File: src/rtl/cache_plru_array_pkg.sv
// Shared types and the tree-PLRU update helper for cache_plru_array.
// Widths are sized for the largest supported configuration (16 ways, 256 sets).
package cache_plru_array_pkg;

    localparam int MAX_WAY_W   = 4;
    localparam int PLRU_NODE_W = 15;
    localparam int MAX_IDX_W   = 8;

    typedef logic [PLRU_NODE_W-1:0] plru_node_t;
    typedef logic [MAX_WAY_W-1:0]   way_id_t;
    typedef logic [MAX_IDX_W-1:0]   set_idx_t;

    typedef enum logic {
        ST_INIT = 1'b0,
        ST_IDLE = 1'b1
    } init_state_t;

    // Walk from the root towards 'way' and make every node on the path point
    // away from it: a lower-half access writes 0, an upper-half access writes 1.
    function automatic plru_node_t plru_touch(input plru_node_t bits,
                                              input way_id_t    way,
                                              input int         way_w);
        plru_node_t res;
        int         n;
        logic       dir;
        res = bits;
        n   = 0;
        for (int l = 0; l < MAX_WAY_W; l++) begin
            if (l < way_w) begin
                dir            = way[2'(way_w - 1 - l)];
                res[n[3:0]]    = dir;
                n              = dir ? (2 * n + 2) : (2 * n + 1);
            end
        end
        return res;
    endfunction

endpackage

File: src/rtl/cache_plru_array_pick.sv
// Combinational victim picker: first free enabled way, else tree descent that
// skips subtrees without any powered way, else an error when nothing is powered.
module cache_plru_pick #(
    parameter  int N_WAY = 8,
    localparam int WAY_W = $clog2(N_WAY),
    localparam int NODE  = N_WAY - 1
) (
    input  logic [NODE-1:0]  tree,
    input  logic [N_WAY-1:0] way_valid,
    input  logic [N_WAY-1:0] way_pwr_on,
    output logic [WAY_W-1:0] pick_way,
    output logic             pick_empty,
    output logic             pick_err
);

    logic [N_WAY-1:0] free;
    logic [15:0]      tree_pad;
    logic [WAY_W-1:0] free_way;
    logic [WAY_W-1:0] tree_way;
    logic             free_any;

    assign free     = ~way_valid & way_pwr_on;
    assign tree_pad = 16'(tree);

    // Lowest-index invalid-but-powered way (scan high to low, last hit wins).
    always_comb begin
        free_any = 1'b0;
        free_way = '0;
        for (int w = N_WAY - 1; w >= 0; w--) begin
            if (free[w[WAY_W-1:0]]) begin
                free_any = 1'b1;
                free_way = w[WAY_W-1:0];
            end
        end
    end

    // Descend the tree; a node bit of 1 sends us to the lower half unless that
    // half has no powered way, in which case the sibling half is taken.
    always_comb begin
        int               n;
        int               b;
        int               s;
        logic             up;
        logic [N_WAY-1:0] span;
        logic [N_WAY-1:0] m_lo;
        logic [N_WAY-1:0] m_hi;
        n    = 0;
        b    = 0;
        s    = 0;
        up   = 1'b0;
        span = '0;
        m_lo = '0;
        m_hi = '0;
        for (int l = 0; l < WAY_W; l++) begin
            s    = N_WAY >> (l + 1);
            span = (N_WAY'(1) << s) - N_WAY'(1);
            m_lo = span << b;
            m_hi = span << (b + s);
            up   = ~tree_pad[n[3:0]];
            if (up && ~|(way_pwr_on & m_hi)) begin
                up = 1'b0;
            end else if (!up && ~|(way_pwr_on & m_lo)) begin
                up = 1'b1;
            end
            if (up) begin
                b = b + s;
                n = 2 * n + 2;
            end else begin
                n = 2 * n + 1;
            end
        end
        tree_way = b[WAY_W-1:0];
    end

    // Final priority: no powered way, then free way, then tree victim.
    always_comb begin
        pick_way   = '0;
        pick_empty = 1'b0;
        pick_err   = 1'b0;
        if (~|way_pwr_on) begin
            pick_err = 1'b1;
        end else if (free_any) begin
            pick_way   = free_way;
            pick_empty = 1'b1;
        end else begin
            pick_way = tree_way;
        end
    end

endmodule

File: src/rtl/cache_plru_array.sv
// Tree-PLRU state array with victim lookup, access update and flush sweep.
// Optional macro CACHE_PLRU_BYPASS_EN: a same-cycle update to the looked-up
// set is forwarded so the victim is computed from post-update tree bits.
module cache_plru_array
    import cache_plru_array_pkg::*;
#(
    parameter  int N_WAY = 8,
    parameter  int N_SET = 64,
    localparam int WAY_W = $clog2(N_WAY),
    localparam int IDX_W = $clog2(N_SET),
    localparam int NODE  = N_WAY - 1
) (
    input  logic             clk,
    input  logic             rst_n,
    input  logic             flush_req,
    output logic             init_busy,
    input  logic             lkp_vld,
    input  logic [IDX_W-1:0] lkp_idx,
    input  logic [N_WAY-1:0] way_valid,
    input  logic [N_WAY-1:0] way_pwr_on,
    output logic             lkp_rdy,
    output logic             sel_vld,
    output logic [WAY_W-1:0] sel_way,
    output logic             sel_empty,
    output logic             sel_err,
    input  logic             upd_vld,
    input  logic [IDX_W-1:0] upd_idx,
    input  logic [WAY_W-1:0] upd_way
);

    init_state_t      state;
    logic [IDX_W-1:0] cnt;
    logic [NODE-1:0]  tree_mem [N_SET];

    logic             lkp_acc;
    logic             upd_acc;
    logic [NODE-1:0]  upd_rd;
    logic [NODE-1:0]  upd_new;
    logic [NODE-1:0]  lkp_tree;
    logic [WAY_W-1:0] pick_way;
    logic             pick_empty;
    logic             pick_err;

    assign init_busy = (state == ST_INIT);
    assign lkp_rdy   = ~init_busy;
    // A flush in the same cycle wins over both lookup and update.
    assign lkp_acc   = lkp_vld & lkp_rdy & ~flush_req;
    assign upd_acc   = upd_vld & ~init_busy & ~flush_req;

    // Read-modify value for the accessed set.
    always_comb begin
        upd_rd  = tree_mem[upd_idx];
        upd_new = NODE'(plru_touch(plru_node_t'(upd_rd), way_id_t'(upd_way), WAY_W));
    end

    // Tree bits seen by the victim picker.
    always_comb begin
        lkp_tree = tree_mem[lkp_idx];
`ifdef CACHE_PLRU_BYPASS_EN
        if (upd_acc && (upd_idx == lkp_idx)) begin
            lkp_tree = upd_new;
        end
`endif
    end

    cache_plru_pick #(
        .N_WAY(N_WAY)
    ) u_pick (
        .tree       (lkp_tree),
        .way_valid  (way_valid),
        .way_pwr_on (way_pwr_on),
        .pick_way   (pick_way),
        .pick_empty (pick_empty),
        .pick_err   (pick_err)
    );

    // Init/idle sequencer: sweep every set once, restartable by flush or reset.
    always_ff @(posedge clk or negedge rst_n) begin
        if (!rst_n) begin
            state <= ST_INIT;
            cnt   <= '0;
        end else begin
            case (state)
                ST_INIT: begin
                    if (flush_req) begin
                        cnt <= '0;
                    end else if (cnt == IDX_W'(N_SET - 1)) begin
                        state <= ST_IDLE;
                        cnt   <= '0;
                    end else begin
                        cnt <= cnt + 1'b1;
                    end
                end
                ST_IDLE: begin
                    if (flush_req) begin
                        state <= ST_INIT;
                        cnt   <= '0;
                    end
                end
                default: begin
                    state <= ST_INIT;
                    cnt   <= '0;
                end
            endcase
        end
    end

    // Tree storage: sweep writes all-ones, otherwise record accepted accesses.
    always_ff @(posedge clk) begin
        if (init_busy) begin
            tree_mem[cnt] <= '1;
        end else if (upd_acc) begin
            tree_mem[upd_idx] <= upd_new;
        end
    end

    // Registered victim result; fields hold when no lookup is accepted.
    always_ff @(posedge clk or negedge rst_n) begin
        if (!rst_n) begin
            sel_vld   <= 1'b0;
            sel_way   <= '0;
            sel_empty <= 1'b0;
            sel_err   <= 1'b0;
        end else begin
            sel_vld <= lkp_acc;
            if (lkp_acc) begin
                sel_way   <= pick_way;
                sel_empty <= pick_empty;
                sel_err   <= pick_err;
            end
        end
    end

endmodule
File: config.mk
export PLATFORM = ihp-sg13g2
export DESIGN_NAME = cache_plru_array
export DESIGN_NICKNAME = d
export VERILOG_FILES = /design/src/rtl/cache_plru_array_pkg.sv /design/src/rtl/cache_plru_array_pick.sv /design/src/rtl/cache_plru_array.sv
export SDC_FILE = /design/constraint.sdc
export NUM_CORES = 1
export LEC_CHECK = 0
export ABC_AREA = 1
export BUFFER_PORTS_ARGS = -buffer_cell sg13g2_buf_2
export CAP_MARGIN = 15
export CORE_UTILIZATION = 35
export CTS_CLUSTER_SIZE = 7
export DETAILED_ROUTE_END_ITERATION = 12
export PLACE_DENSITY_LB_ADDON = 0.25
export SYNTH_ARGS = -nofsm -noshare
export SYNTH_HDL_FRONTEND = slang
export SYNTH_HIERARCHICAL = 1
export SYNTH_SLANG_ARGS = --single-unit
File: constraint.sdc
create_clock -name clk -period 3.01 [get_ports clk]
set_input_delay 0.4515 -clock clk [delete_from_list [all_inputs] [get_ports clk]]
set_output_delay 0.4515 -clock clk [all_outputs]
set_load 0.01 [all_outputs]
**After elaboration in Yosys (flattened, before gate mapping)**

Memory sizes are Yosys's and may differ from the RTL's.
Index checks and enable logic that the tools add are counted.

- Eq/ne operators: 2
- Bitwise gates (word level): 15
- Shifts and indexed selects: 4
- Add/sub/neg operators: 5
- Muxes and demuxes: 53
- Reduce and logical (&&, ||, !) cells: 20
- Multiply operators: 0
- Divide/modulo/power cells: 0
- Order comparisons: 2

Operator list:

| cell | number |
|---|---|
| $and A8 B8 Y8 | 5 |
| $reduce_or A8 Y1 | 5 |
| $mux W3 | 12 |
| $shl A1 B32 Y8 const A | 1 |
| $shl A2 B32 Y8 const A | 1 |
| $bwmux W15 | 2 |
| $mux W1 | 27 |
| $mux W6 | 4 |
| $pmux W6 S2 | 1 |
| $add A3 B2 Y4 const B | 2 |
| $bmux W1 S4 | 2 |
| $mux W4 | 2 |
| $not A8 Y8 | 1 |
| $reduce_or A4 Y1 | 2 |
| $shl A1 B4 Y8 const A | 1 |
| $shl A2 B3 Y8 const A | 1 |
| $mux W7 | 1 |
| $reduce_or A7 Y1 | 1 |
| $add A6 B1 Y6 const B | 1 |
| $eq A6 B6 Y1 const B | 1 |
| $logic_and A1 B1 Y1 | 6 |
| $logic_not A1 Y1 | 6 |
| $add A4 B1 Y5 const B | 1 |
| $lt A2 B5 Y1 const B | 1 |
| 7 further kinds | 14 |

- Input bits: 36
- Memories: 1
- ROM bits: 0
- Word-level logic and storage cells: 108
- Register bits after elaboration: 13
- Bits in latches: 0
- RAM bits: 448
- Output and inout bits: 8

Memory list:

| memory | words | width | read ports | clocked after memory_dff | wr ports | line | source |
|---|---|---|---|---|---|---|---|
| tree_mem | 64 | 7 | 2 | 0 | 1 | cache_plru_array.sv:33 | `logic [NODE-1:0] tree_mem [N_SET];` |

**Depth between registers and ports, before layout**

Gate-level depths: netlist of run 1.

- Depth after elaboration: 24
- Depth in mapped cells: 27
- Depth with buffers taken out: 23

**Cells and area by module**

The synthesis of run 1 kept the hierarchy.

Modules (own cells, without submodules):

| module | seq. area each (µm²) | cells each | area an instance (µm²) | times used |
|---|---|---|---|---|
| cache_plru_array | 22,583.8 | 4,117 | 53,970.7 | 1 |
| cache_plru_pick | 0.0 | 101 | 859.9 | 1 |

**Least setup slack after synthesis of run 1**

No wires, ideal clock.

- Path type: input port to flip-flop
- Start point: input port lkp_idx[2]
- End point: register sel_way[0]
- Required time: 2.888 ns
- Library setup time: 0.122 ns
- Path slack: 0.597 ns
- Buffers on the path: 4
- Arrival time: 2.291 ns
- Cell stages on the path: 27
- Cells stage by stage: buf_2 -> inv_1 -> buf_2 -> buf_2 -> buf_2 -> a21oi_1 -> o21ai_1 -> nand3_1 -> nand3_1 -> nand3_1 -> nand3_1 -> nand2b_1 -> inv_1 -> nand3_1 -> nand2_2 -> nand2_2 -> nand2_2 -> nand2_2 -> nand2_2 -> nand3_1 -> inv_1 -> nor2_2 -> nand2_2 -> nand2_2 -> nand3_1 -> a21oi_1 -> mux2_1

- Cells in the longest elaborated chain, start to end: 23
- Elaborated cells between the ends (all ways): 47
- Those cells by class: add/sub (4); shift (4); mux (17); bitwise (7); reduce/logical (14); memory (1)

RTL lines:

| what | line | source |
|---|---|---|
| start, declared | cache_plru_array.sv:18 | `input logic [IDX_W-1:0] lkp_idx,` |
| $mem_v2 Z64 W7 (*) | - |  |
| named net lkp_tree[0] | cache_plru_array.sv:39 | `logic [NODE-1:0] lkp_tree;` |
| $logic_and A1 B1 Y1 or $not A1 Y1 (tied branches) | cache_plru_array_pick.sv:62, cache_plru_array_pick.sv:59 |  |
| $mux W1 or $logic_and A1 B1 Y1 (tied branches) | cache_plru_array_pick.sv:62, cache_plru_array_pick.sv:60 |  |
| $mux W1 | cache_plru_array_pick.sv:60 | `if (up && ~\|(way_pwr_on & m_hi)) begin` |
| $mux W3 | cache_plru_array_pick.sv:65 | `if (up) begin` |
| $add A3 B2 Y4 or $shl A2 B3 Y8 (tied branches) | cache_plru_array_pick.sv:58, cache_plru_array_pick.sv:66, cache_plru_array_pick.sv:57 |  |
| $shl A2 B32 Y8 or $and A8 B8 Y8 (tied branches) | cache_plru_array_pick.sv:58, cache_plru_array_pick.sv:62 |  |
| [... 9 more ...] | - |  |
| $reduce_or A8 Y1 or $logic_not A1 Y1 (tied branches) | cache_plru_array_pick.sv:60, cache_plru_array_pick.sv:62 |  |
| $logic_not A1 Y1 or $logic_and A1 B1 Y1 (tied branches) | cache_plru_array_pick.sv:60, cache_plru_array_pick.sv:62 |  |
| $logic_and A1 B1 Y1 or $mux W1 (tied branches) | cache_plru_array_pick.sv:60, cache_plru_array_pick.sv:62 |  |
| $mux W1 | cache_plru_array_pick.sv:60 |  |
| $mux W3 (*) | cache_plru_array_pick.sv:65 |  |
| $mux W3 (*) | cache_plru_array_pick.sv:82 | `end else if (free_any) begin` |
| $mux W3 (*) | cache_plru_array_pick.sv:80 | `if (~\|way_pwr_on) begin` |
| named net pick_way[0] | cache_plru_array.sv:40 | `logic [WAY_W-1:0] pick_way;` |
| end signal, assigned | cache_plru_array.sv:127 | `sel_way <= pick_way;` |
| end, declared | cache_plru_array.sv:23 | `output logic [WAY_W-1:0] sel_way,` |

Mark *: on every way through the listed nets, which the timed path passes. The rest lies on a longest branch. The select of a mux whose other input is x is not followed.
A chain may end at the register's enable or synchronous reset.

**Worst setup path after layout of run 1**

Ends and elaborated chain as after synthesis.

==> out/metrics.yaml, run 1 <==
global_route:
  grt_start_max_net_pins: 17
  antenna_found_initial: 1
  first_global_vias: 29044
  grt_overflow_total: 0
  gr-usage-all-layers_pct: 10.5
  grt_pass1_wl_mm: 221
clock_tree:
  hold_buffers: 0
  htreeDepth: 4
  cts_made_buffers: 83
  clkLatencyLatePin_ns: 0.35
  cts_tree: "done"
  numClockSinks: 461
  postCtsSetupBuffers: 0
  cts_root_buf: "buf_16"
  ctsResizeCount: 0
  cts_buffer_depth: 3
  clkTransAtPathRegs_ns: 0.02
critical_path:
  worstPathRequired_ns: 3.23
  crit_path_start_kind: "primary input"
  r2r_cells: 22
  worstPathArrival_ns: 2.82
  crit_fanout: 8
  path_class: "primary input to flop"
  end_kind: "flop"
placement:
  portBuffers: 40
  dp.cells: 4893
  routabilityCongestion: 0.559
  place_area_um2: 58400
  hpwlAfterDp_mm: 118
yosys:
  yosysUniqueCellTypes: 28
  netlist_instances: 4218
  synth_comb_area_leader: "simple AND/OR/NAND/NOR gates"
  netlist_area_um2: 54800
  synth_seq_area_share_pct: 41.2
  synth_warnings: 4
  synth_compound_area_share_pct: 9.80
  synthXorXnorAreaFrac_pct: 0
  ys_ff_latch: 461
  avgSynthCellArea_um2: 13.0
  synth.area.mux_share_pct: 0.298
  synth-simple-area-share_pct: 35.6
die:
  taps: 0
  start_util_pct: 35.3
  fp.coreArea_um2: 155000
  die_h_um: 431
  dieArea_um2: 186000
  rows: 104
  ios: 44
  die_w_um: 431
routing:
  wl_metal3_mm: 71.9
  drt-initial-drc-count: 1952
  first_pass_iters: 5
  drc: 0
  metal2Wirelength_mm: 71.4
  wl_per_cell_um: 30.5
  wl_mm: 152
  ant_nets: 0
  vias: 29733
  routed_via_density: 5.96
  wl_metal4_mm: 8.28
sta:
  post-route-period-util_pct: 86.3
  drv_slew: 0
  finalCriticalPeriod_ns: 2.60
  clock-skew-final_ns: 0.0155
  hold_viol: 0
  rsz0062_at_grt: "false"
  fin_tns_setup_ns: 0
  drv_fanout: 1
  max_clock_freq_mhz: 385
  final-setup-viol-count: 0
  worst_pin_slew_ns: 0.594
  slew_headroom_pct: 76.3
pwr:
  ir_worst_vdd_mv: 18.5
  power.leakage_nw: 6020
  power_density_nw_per_um2: 291
final_layout:
  filler_cell_count: 10094
  fin_cells: 4991
  ff_latch_area_um2: 22600
  syn_to_final_growth_pct: 14.5
  final_cell_mix: "nand2_1 (1369), nand3_1 (778), dfrbpq_1 (461), tiehi (448), buf_1 (418)"
  antenna_cells: 0
  multi_input_area_um2: 25000
  final_common_cell: "nand2_1"
  fin_nets: 5014
  design_area_um2: 62800
  layout-drive-gt1-share_pct: 8.84
status:
  violations: "max-fanout violations"
  status: "complete, but fails checks"
min_path:
  holdPathStages: 2
  hp-class: "primary input to flop"
job:
  max_cap_violations: 0
==> critical path, stage by stage <==
cell and delay (ns):
buf_2 0.06, inv_1 0.14, buf_8 0.13, buf_1 0.14, nand2_1 0.07, nand3_1 0.05, nand3_1 0.11, nand3_1 0.08
nand3_1 0.25, a21oi_1 0.12, nand2b_1 0.15, buf_1 0.13, nand2_2 0.08, nand2_2 0.06, buf_1 0.16, inv_2 0.11
nand3_1 0.08, inv_1 0.05, nor2_2 0.06, nand2_2 0.06, nand2_2 0.03, nand3_1 0.08, a21oi_1 0.09, mux2_1 0.10
==> through the flow <==
stage	hold slack, ns	total power (W)	utilization [%]	worst slack (ns)
final	0.262	0.0183	40.4	0.412
after CTS	0.188	0.0183	40.4	0.477
after detailed placement	0.284	0.0114	37.6	0.0595
after global placement	0.282	0.0114	37.6	0.0299
after global routing	0.185	0.0188	40.4	0.286
after floorplan	0.269	0.0107	-	0.597
==> power breakdown <==
group	internal [W]	total (W)	switching (W)
clock network	0.00467	0.00688	0.00220
logic	0.000689	0.00204	0.00135
registers	0.00908	0.00934	0.000256
total	0.0144	0.0183	0.00381
==> cell type report <==
type                       count  share of cell area [%]
clock buffer                  97                    7.01
timing repair buffer         572                    7.72
multi-input combinational   3009                    39.9
inverter                     403                    4.25
clock inverter                 1                 0.00867
sequential                   461                    36.0
tie                          448                    5.18
==> final timing paths <==
| check | from | to | slack [ns] |
|---|---|---|---|
| setup / recovery | lkp_idx[2] | sel_way[0] | 0.41 |
| hold / removal | flush_req | cnt[5] | 0.26 |
| setup reg to reg | tree_mem[32][0] | sel_way[0] | 0.73 |
| hold reg to reg | tree_mem[40][3] | tree_mem[40][3] | 0.29 |
| max in group asynchronous | rst_n | cnt[4] | 2.35 |
| min in group asynchronous | rst_n | sel_way[2] | 0.33 |
==> cells by family after synthesis <==
logic type,Yosys count
compound gates,576
buf+inv,747
flops,461
mux,9
other cells,1
simple gates,2424
==> cells in the mapped netlist, drive strengths merged <==
library cell | count | share of area, %
a21o | 6 | 0.14
mux2 | 9 | 0.30
a21oi | 261 | 4.3
and3 | 1 | 0.023
nand2b | 52 | 0.86
inv | 403 | 4.9
nor2 | 182 | 2.9
a221oi | 1 | 0.026
a22oi | 63 | 1.2
nor3 | 9 | 0.15
nand3 | 778 | 13
tiehi | 1 | 0.013
and2 | 2 | 0.033
nor2b | 8 | 0.13
o21ai | 245 | 4.1
dfrbpq | 461 | 41
buf | 344 | 8.3
nand3b | 4 | 0.093
nand2 | 1388 | 18
==> sequential cells by signal, indices dropped and copies added, names as in the netlist <==
register   flops
state          1
cnt            6
tree_mem     448
sel_empty      1
sel_vld        1
sel_way        3
sel_err        1
==> per-layer routing <==
metal   up-vias  GRT usage, %  part of all wire (%)
Metal5        -        0.0956                  0.39
Metal4       28         0.482                   5.4
Metal3      942          18.2                    47
Metal2    13702          23.7                    47
Metal1    15061             -                     -
No activity file was read; power rests on OpenSTA's default activity.
==> inputs of run 2 (changes only) <==
--- a/config.mk
+++ b/config.mk
@@ -11,6 +11,7 @@
 export CORE_UTILIZATION = 35
 export CTS_CLUSTER_SIZE = 7
 export DETAILED_ROUTE_END_ITERATION = 12
+export MAX_ROUTING_LAYER = Metal4
 export PLACE_DENSITY_LB_ADDON = 0.25
 export SYNTH_ARGS = -nofsm -noshare
 export SYNTH_HDL_FRONTEND = slang
==> run 2 against run 1 <==
Against the previous run:
- the flow still finishes with violations (max-fanout violations)
- final area about the same
- sequential power hardly changed
- die area is the same
- core utilization hardly changed
- critical path depth unchanged
- critical endpoint unchanged
==> out/metrics.yaml, run 2 (synthesized netlist as in run 1, its figures left out) <==
status:
  status: "complete, but fails checks"
  violations: "max-fanout violations"
final_layout:
  syn_to_final_growth_pct: 14.5
  layout-drive-gt1-share_pct: 8.84
  top_register: "tree_mem"
  utilization_pct: 40.4
  reg_top3: "tree_mem x448, cnt x6, sel_way x3"
  final_cell_mix: "nand2_1 (1369), nand3_1 (778), dfrbpq_1 (461), tiehi (448), buf_1 (418)"
  fin_nets: 5014
  filler_cell_count: 10094
  final_common_cell: "nand2_1"
  largest_reg_flops: 448
routing:
  wl_metal4_mm: 7.25
  ant_nets: 0
  metal2Wirelength_mm: 72.6
  drc: 0
  wl_mm: 152
  routed_via_density: 5.93
  routed.top_layer: "Metal4"
  wl_metal3_mm: 72.5
  vias: 29578
  first_pass_iters: 5
  wl_per_cell_um: 30.5
  drt-initial-drc-count: 1772
clock_tree:
  cts_made_buffers: 83
  cts_tree: "done"
  cts_buffer_depth: 3
  htreeDepth: 4
  cts_root_buf: "buf_16"
  clkLatencyLatePin_ns: 0.35
  numClockSinks: 461
  hold_buffers: 0
  ctsResizeCount: 0
  clkTransAtPathRegs_ns: 0.02
  postCtsSetupBuffers: 0
pwr:
  p_switching_w: 0.00381
  swShare_pct: 20.9
  ir_worst_vdd_mv: 18.6
  power.leakage_nw: 6020
  combPwrFrac_pct: 11.2
  clkPwrFrac_pct: 37.7
  p_seq_share_pct: 51.1
  power_density_nw_per_um2: 291
  p_int_w: 0.0144
sta:
  post-route-period-util_pct: 86.2
  drv_slew: 0
  finalCriticalPeriod_ns: 2.60
  hold_viol: 0
  slew_headroom_pct: 77.9
  clock-skew-final_ns: 0.0196
  drv_fanout: 1
  worst_pin_slew_ns: 0.554
  fin_tns_setup_ns: 0
  final-setup-viol-count: 0
  rsz0062_at_grt: "false"
  max_clock_freq_mhz: 385
critical_path:
  path_class: "primary input to flop"
  cp_cell_sequence: "buf_2, inv_1, buf_8, buf_1, nand2_1, nand3_1, nand3_1, nand3_1, nand3_1, a21oi_1, nand2b_1, buf_1, nand2_2, nand2_2, buf_1, inv_2, nand3_1, inv_1, nor2_2, nand2_2, nand2_2, nand3_1, a21oi_1, mux2_1"
  crit_path_start_kind: "primary input"
  worstPathArrival_ns: 2.82
  slowest_delay_ns: 0.24
  crit_fanout: 8
  worstPathRequired_ns: 3.24
  path_delay_family: "simple AND/OR/NAND/NOR gates"
  path_buf_inv: 8
  end_kind: "flop"
  cp_common_cell: "nand3_1"
  crit_slowest_cell: "nand3_1"
min_path:
  hp-class: "primary input to flop"
die:
  die_h_um: 431
  taps: 0
  die_w_um: 431
  dieArea_um2: 186000
  rows: 104
  start_util_pct: 35.3
  ios: 44
  fp.coreArea_um2: 155000
global_route:
  first_global_vias: 29307
  grt_overflow_total: 0
  grt_start_max_net_pins: 17
  antenna_found_initial: 1
  gr-usage-all-layers_pct: 14.5
  grt_pass1_wl_mm: 222
placement:
  routabilityCongestion: 0.699
  hpwlAfterDp_mm: 118
  portBuffers: 40
job:
  max_cap_violations: 0
==> run 2: power groups by stage <==
stage	clock [W]	sequential [W]	combinational [W]
5_1_grt	0.00716	0.00939	0.00228
3_3_place_gp	0	0.00940	0.00199
2_1_floorplan	0	0.00929	0.00144
6_report	0.00688	0.00934	0.00204
4_1_cts	0.00691	0.00934	0.00202
3_5_place_dp	0	0.00941	0.00200
==> run 2: layout make-up <==
| cell class | instances | area [µm²] | share of cell area [%] |
|---|---|---|---|
| Antenna cell | 1 | 5.44 | 0.00867 |
| Timing Repair Buffer | 572 | 4850 | 7.72 |
| Tie cell | 448 | 3250 | 5.18 |
| Sequential cell | 461 | 22600 | 36.0 |
| Inverter | 403 | 2670 | 4.25 |
| Clock inverter | 1 | 5.44 | 0.00867 |
| Multi-Input combinational cell | 3009 | 25000 | 39.9 |
| Clock buffer | 97 | 4400 | 7.01 |
==> run 2: stage by stage <==
stage	hold WS (ns)	instance area [µm²]	setup slack [ns]	std cells	total power, W
5_1_grt	0.169	62800	0.298	4992	0.0188
3_3_place_gp	0.282	58400	0.0299	4893	0.0114
4_1_cts	0.188	62800	0.477	4991	0.0183
3_5_place_dp	0.284	58400	0.0595	4893	0.0114
6_report	0.263	62800	0.415	4992	0.0183
2_1_floorplan	0.269	58100	0.597	4665	0.0107
==> run 2: path summary, 6_finish.rpt <==
kind	slack [ns]	startpoint	depth (start not counted)	to
setup reg to reg	0.76	tree_mem[32][0]	22	sel_way[0]
setup / recovery	0.41	lkp_idx[2]	24	sel_way[0]
hold / removal	0.26	flush_req	2	cnt[5]
min in group asynchronous	0.33	rst_n	1	sel_way[2]
max in group asynchronous	2.34	rst_n	2	cnt[5]
hold reg to reg	0.29	tree_mem[40][3]	2	tree_mem[40][3]
==> run 2: layer usage <==
metal   vias up  GRT usage [%]
Metal5        -              -
Metal1    15040              -
Metal2    13663           23.9
Metal3      875           18.4
Metal4        0          0.341
==> inputs of run 3 (changes only) <==
--- a/config.mk
+++ b/config.mk
@@ -12,7 +12,7 @@
 export CTS_CLUSTER_SIZE = 7
 export DETAILED_ROUTE_END_ITERATION = 12
 export MAX_ROUTING_LAYER = Metal4
-export PLACE_DENSITY_LB_ADDON = 0.25
+export PLACE_DENSITY = 0.58
 export SYNTH_ARGS = -nofsm -noshare
 export SYNTH_HDL_FRONTEND = slang
 export SYNTH_HIERARCHICAL = 1
==> run 3 against run 2 <==
Against the previous run:
- the run still ends with max-fanout violations unresolved
- register-to-register slack got worse by 0.14 ns
- first-iteration DRC count is 16% higher
- critical endpoint is now tree_mem[29][1]
- highest routed layer unchanged
- clock power fell by 0.6%
- sequential power about the same
- non-clock buffer count grew 3
- worst setup slack got worse by 0.042 ns
- cell count is essentially flat
- largest power group unchanged
- flip-flop and latch count unchanged
- worst hold slack gained 0.024 ns
- combinational power about the same
- largest cell class unchanged
- sequential share of layout area rose by 0.059 points
==> out/metrics.yaml, run 3 (synthesized netlist as in run 1, its figures left out) <==
status:
  status: "complete, but fails checks"
  violations: "max-fanout violations"
global_route:
  grt_start_max_net_pins: 17
  antenna_found_initial: 0
  gr-usage-all-layers_pct: 14.2
  grt_pass1_wl_mm: 219
  grt_overflow_total: 0
  first_global_vias: 29515
critical_path:
  crit_fanout: 8
  crit_slowest_cell: "nand3_1"
  path_delay_family: "buffers and inverters"
  worstPathArrival_ns: 2.86
  path_buf_inv: 6
  cp_common_cell: "nand3_1"
  end_kind: "flop"
  crit_path_start_kind: "primary input"
  cp_cell_sequence: "buf_2, inv_1, buf_4, buf_1, nand3_1, nand3_1, nand3_1, nand3_1, nand3_1, buf_4, buf_2, nand3_1, nand2_1"
  slowest_delay_ns: 0.42
  worstPathRequired_ns: 3.23
  path_class: "primary input to flop"
clock_tree:
  clkTransAtPathRegs_ns: 0.02
  cts_root_buf: "buf_16"
  cts_made_buffers: 83
  ctsResizeCount: 0
  cts_tree: "done"
  numClockSinks: 461
  htreeDepth: 4
  cts_buffer_depth: 3
  hold_buffers: 0
  postCtsSetupBuffers: 0
  clkLatencyLatePin_ns: 0.34
routing:
  drt-initial-drc-count: 2062
  wl_per_cell_um: 29.9
  drc: 0
  wl_mm: 149
  wl_metal3_mm: 70.8
  routed_via_density: 6.01
  first_pass_iters: 5
  metal2Wirelength_mm: 69.6
  vias: 30007
  wl_metal4_mm: 8.96
  ant_nets: 0
job:
  max_cap_violations: 0
final_layout:
  final_cell_mix: "nand2_1 (1369), nand3_1 (778), dfrbpq_1 (461), tiehi (448), buf_1 (428)"
  layout-drive-gt1-share_pct: 8.69
  final_common_cell: "nand2_1"
  ff_latch_area_um2: 22600
  filler_cell_count: 10046
  antenna_cells: 0
  top_register: "tree_mem"
  multi_input_area_um2: 25000
  reg_top3: "tree_mem x448, cnt x6, sel_way x3"
  syn_to_final_growth_pct: 14.4
  largest_reg_flops: 448
  fin_nets: 5017
sta:
  clock-skew-final_ns: 0.0126
  drv_fanout: 1
  worst_pin_slew_ns: 0.456
  hold_viol: 0
  max_clock_freq_mhz: 379
  drv_slew: 0
  fin_tns_setup_ns: 0
  post-route-period-util_pct: 87.6
  finalCriticalPeriod_ns: 2.64
  rsz0062_at_grt: "false"
  final-setup-viol-count: 0
  slew_headroom_pct: 81.8
pwr:
  power_w: 0.0182
  power_density_nw_per_um2: 290
  power.leakage_nw: 6030
  ir_worst_vdd_mv: 20.1
die:
  fp.coreArea_um2: 155000
  dieArea_um2: 186000
  die_w_um: 431
  die_h_um: 431
  taps: 0
  start_util_pct: 35.3
  ios: 44
  rows: 104
min_path:
  hp-class: "primary input to flop"
placement:
  hpwlAfterDp_mm: 117
  portBuffers: 40
  routabilityCongestion: 0.661
-- run 3: cell count changes in the layout (fill, tap and decap cells not counted), sizes merged --
cell / change
buf: +3
antennanp: -1
-- run 3: path summary, 6_finish.rpt --
path,from,endpoint,slack (ns),cells past startpoint
worst min register to register,tree_mem[1][5],tree_mem[1][5],0.29,2
worst max register to register,state,tree_mem[9][3],0.62,13
min in group asynchronous,rst_n,cnt[5],0.35,1
worst max-delay path,upd_idx[0],tree_mem[29][1],0.37,13
max in group asynchronous,rst_n,cnt[3],2.37,2
worst min-delay path,flush_req,cnt[5],0.29,2
-- run 3: routing by layer --
metal	vias up	track usage [%]	part of all wire (%)
Metal1	15029	-	-
Metal2	13900	23.7	47
Metal3	1078	17.8	47
Metal4	0	0.352	6.0
Metal5	-	-	0
-- run 3: final cells by class --
cell class / count / area share, %
clock buffer: 97 / 7.02
clock inverter: 1 / 0.00868
inverter: 403 / 4.26
multi-input combinational: 3009 / 39.9
sequential: 461 / 36.0
tie: 448 / 5.19
timing repair buffer: 575 / 7.57
-- run 3: report_power, final --
part           switching, W  total (W)  internal, W
logic               0.00135    0.00203     0.000680
clock network       0.00217    0.00684      0.00467
registers          0.000256    0.00934      0.00908
total               0.00377     0.0182       0.0144
-- run 3: through the flow --
| step | instances | hold slack (ns) | utilization, % | setup WS (ns) | instance area, µm² |
|---|---|---|---|---|---|
| floorplan | 4665 | 0.269 | - | 0.597 | 58100 |
| global placement | 4896 | 0.281 | 37.5 | 0.0776 | 58300 |
| detailed placement | 4896 | 0.283 | 37.5 | 0.0977 | 58300 |
| CTS | 4994 | 0.204 | 40.3 | 0.507 | 62700 |
| global route | 4994 | 0.213 | 40.3 | 0.265 | 62700 |
| finish | 4994 | 0.287 | 40.3 | 0.373 | 62700 |
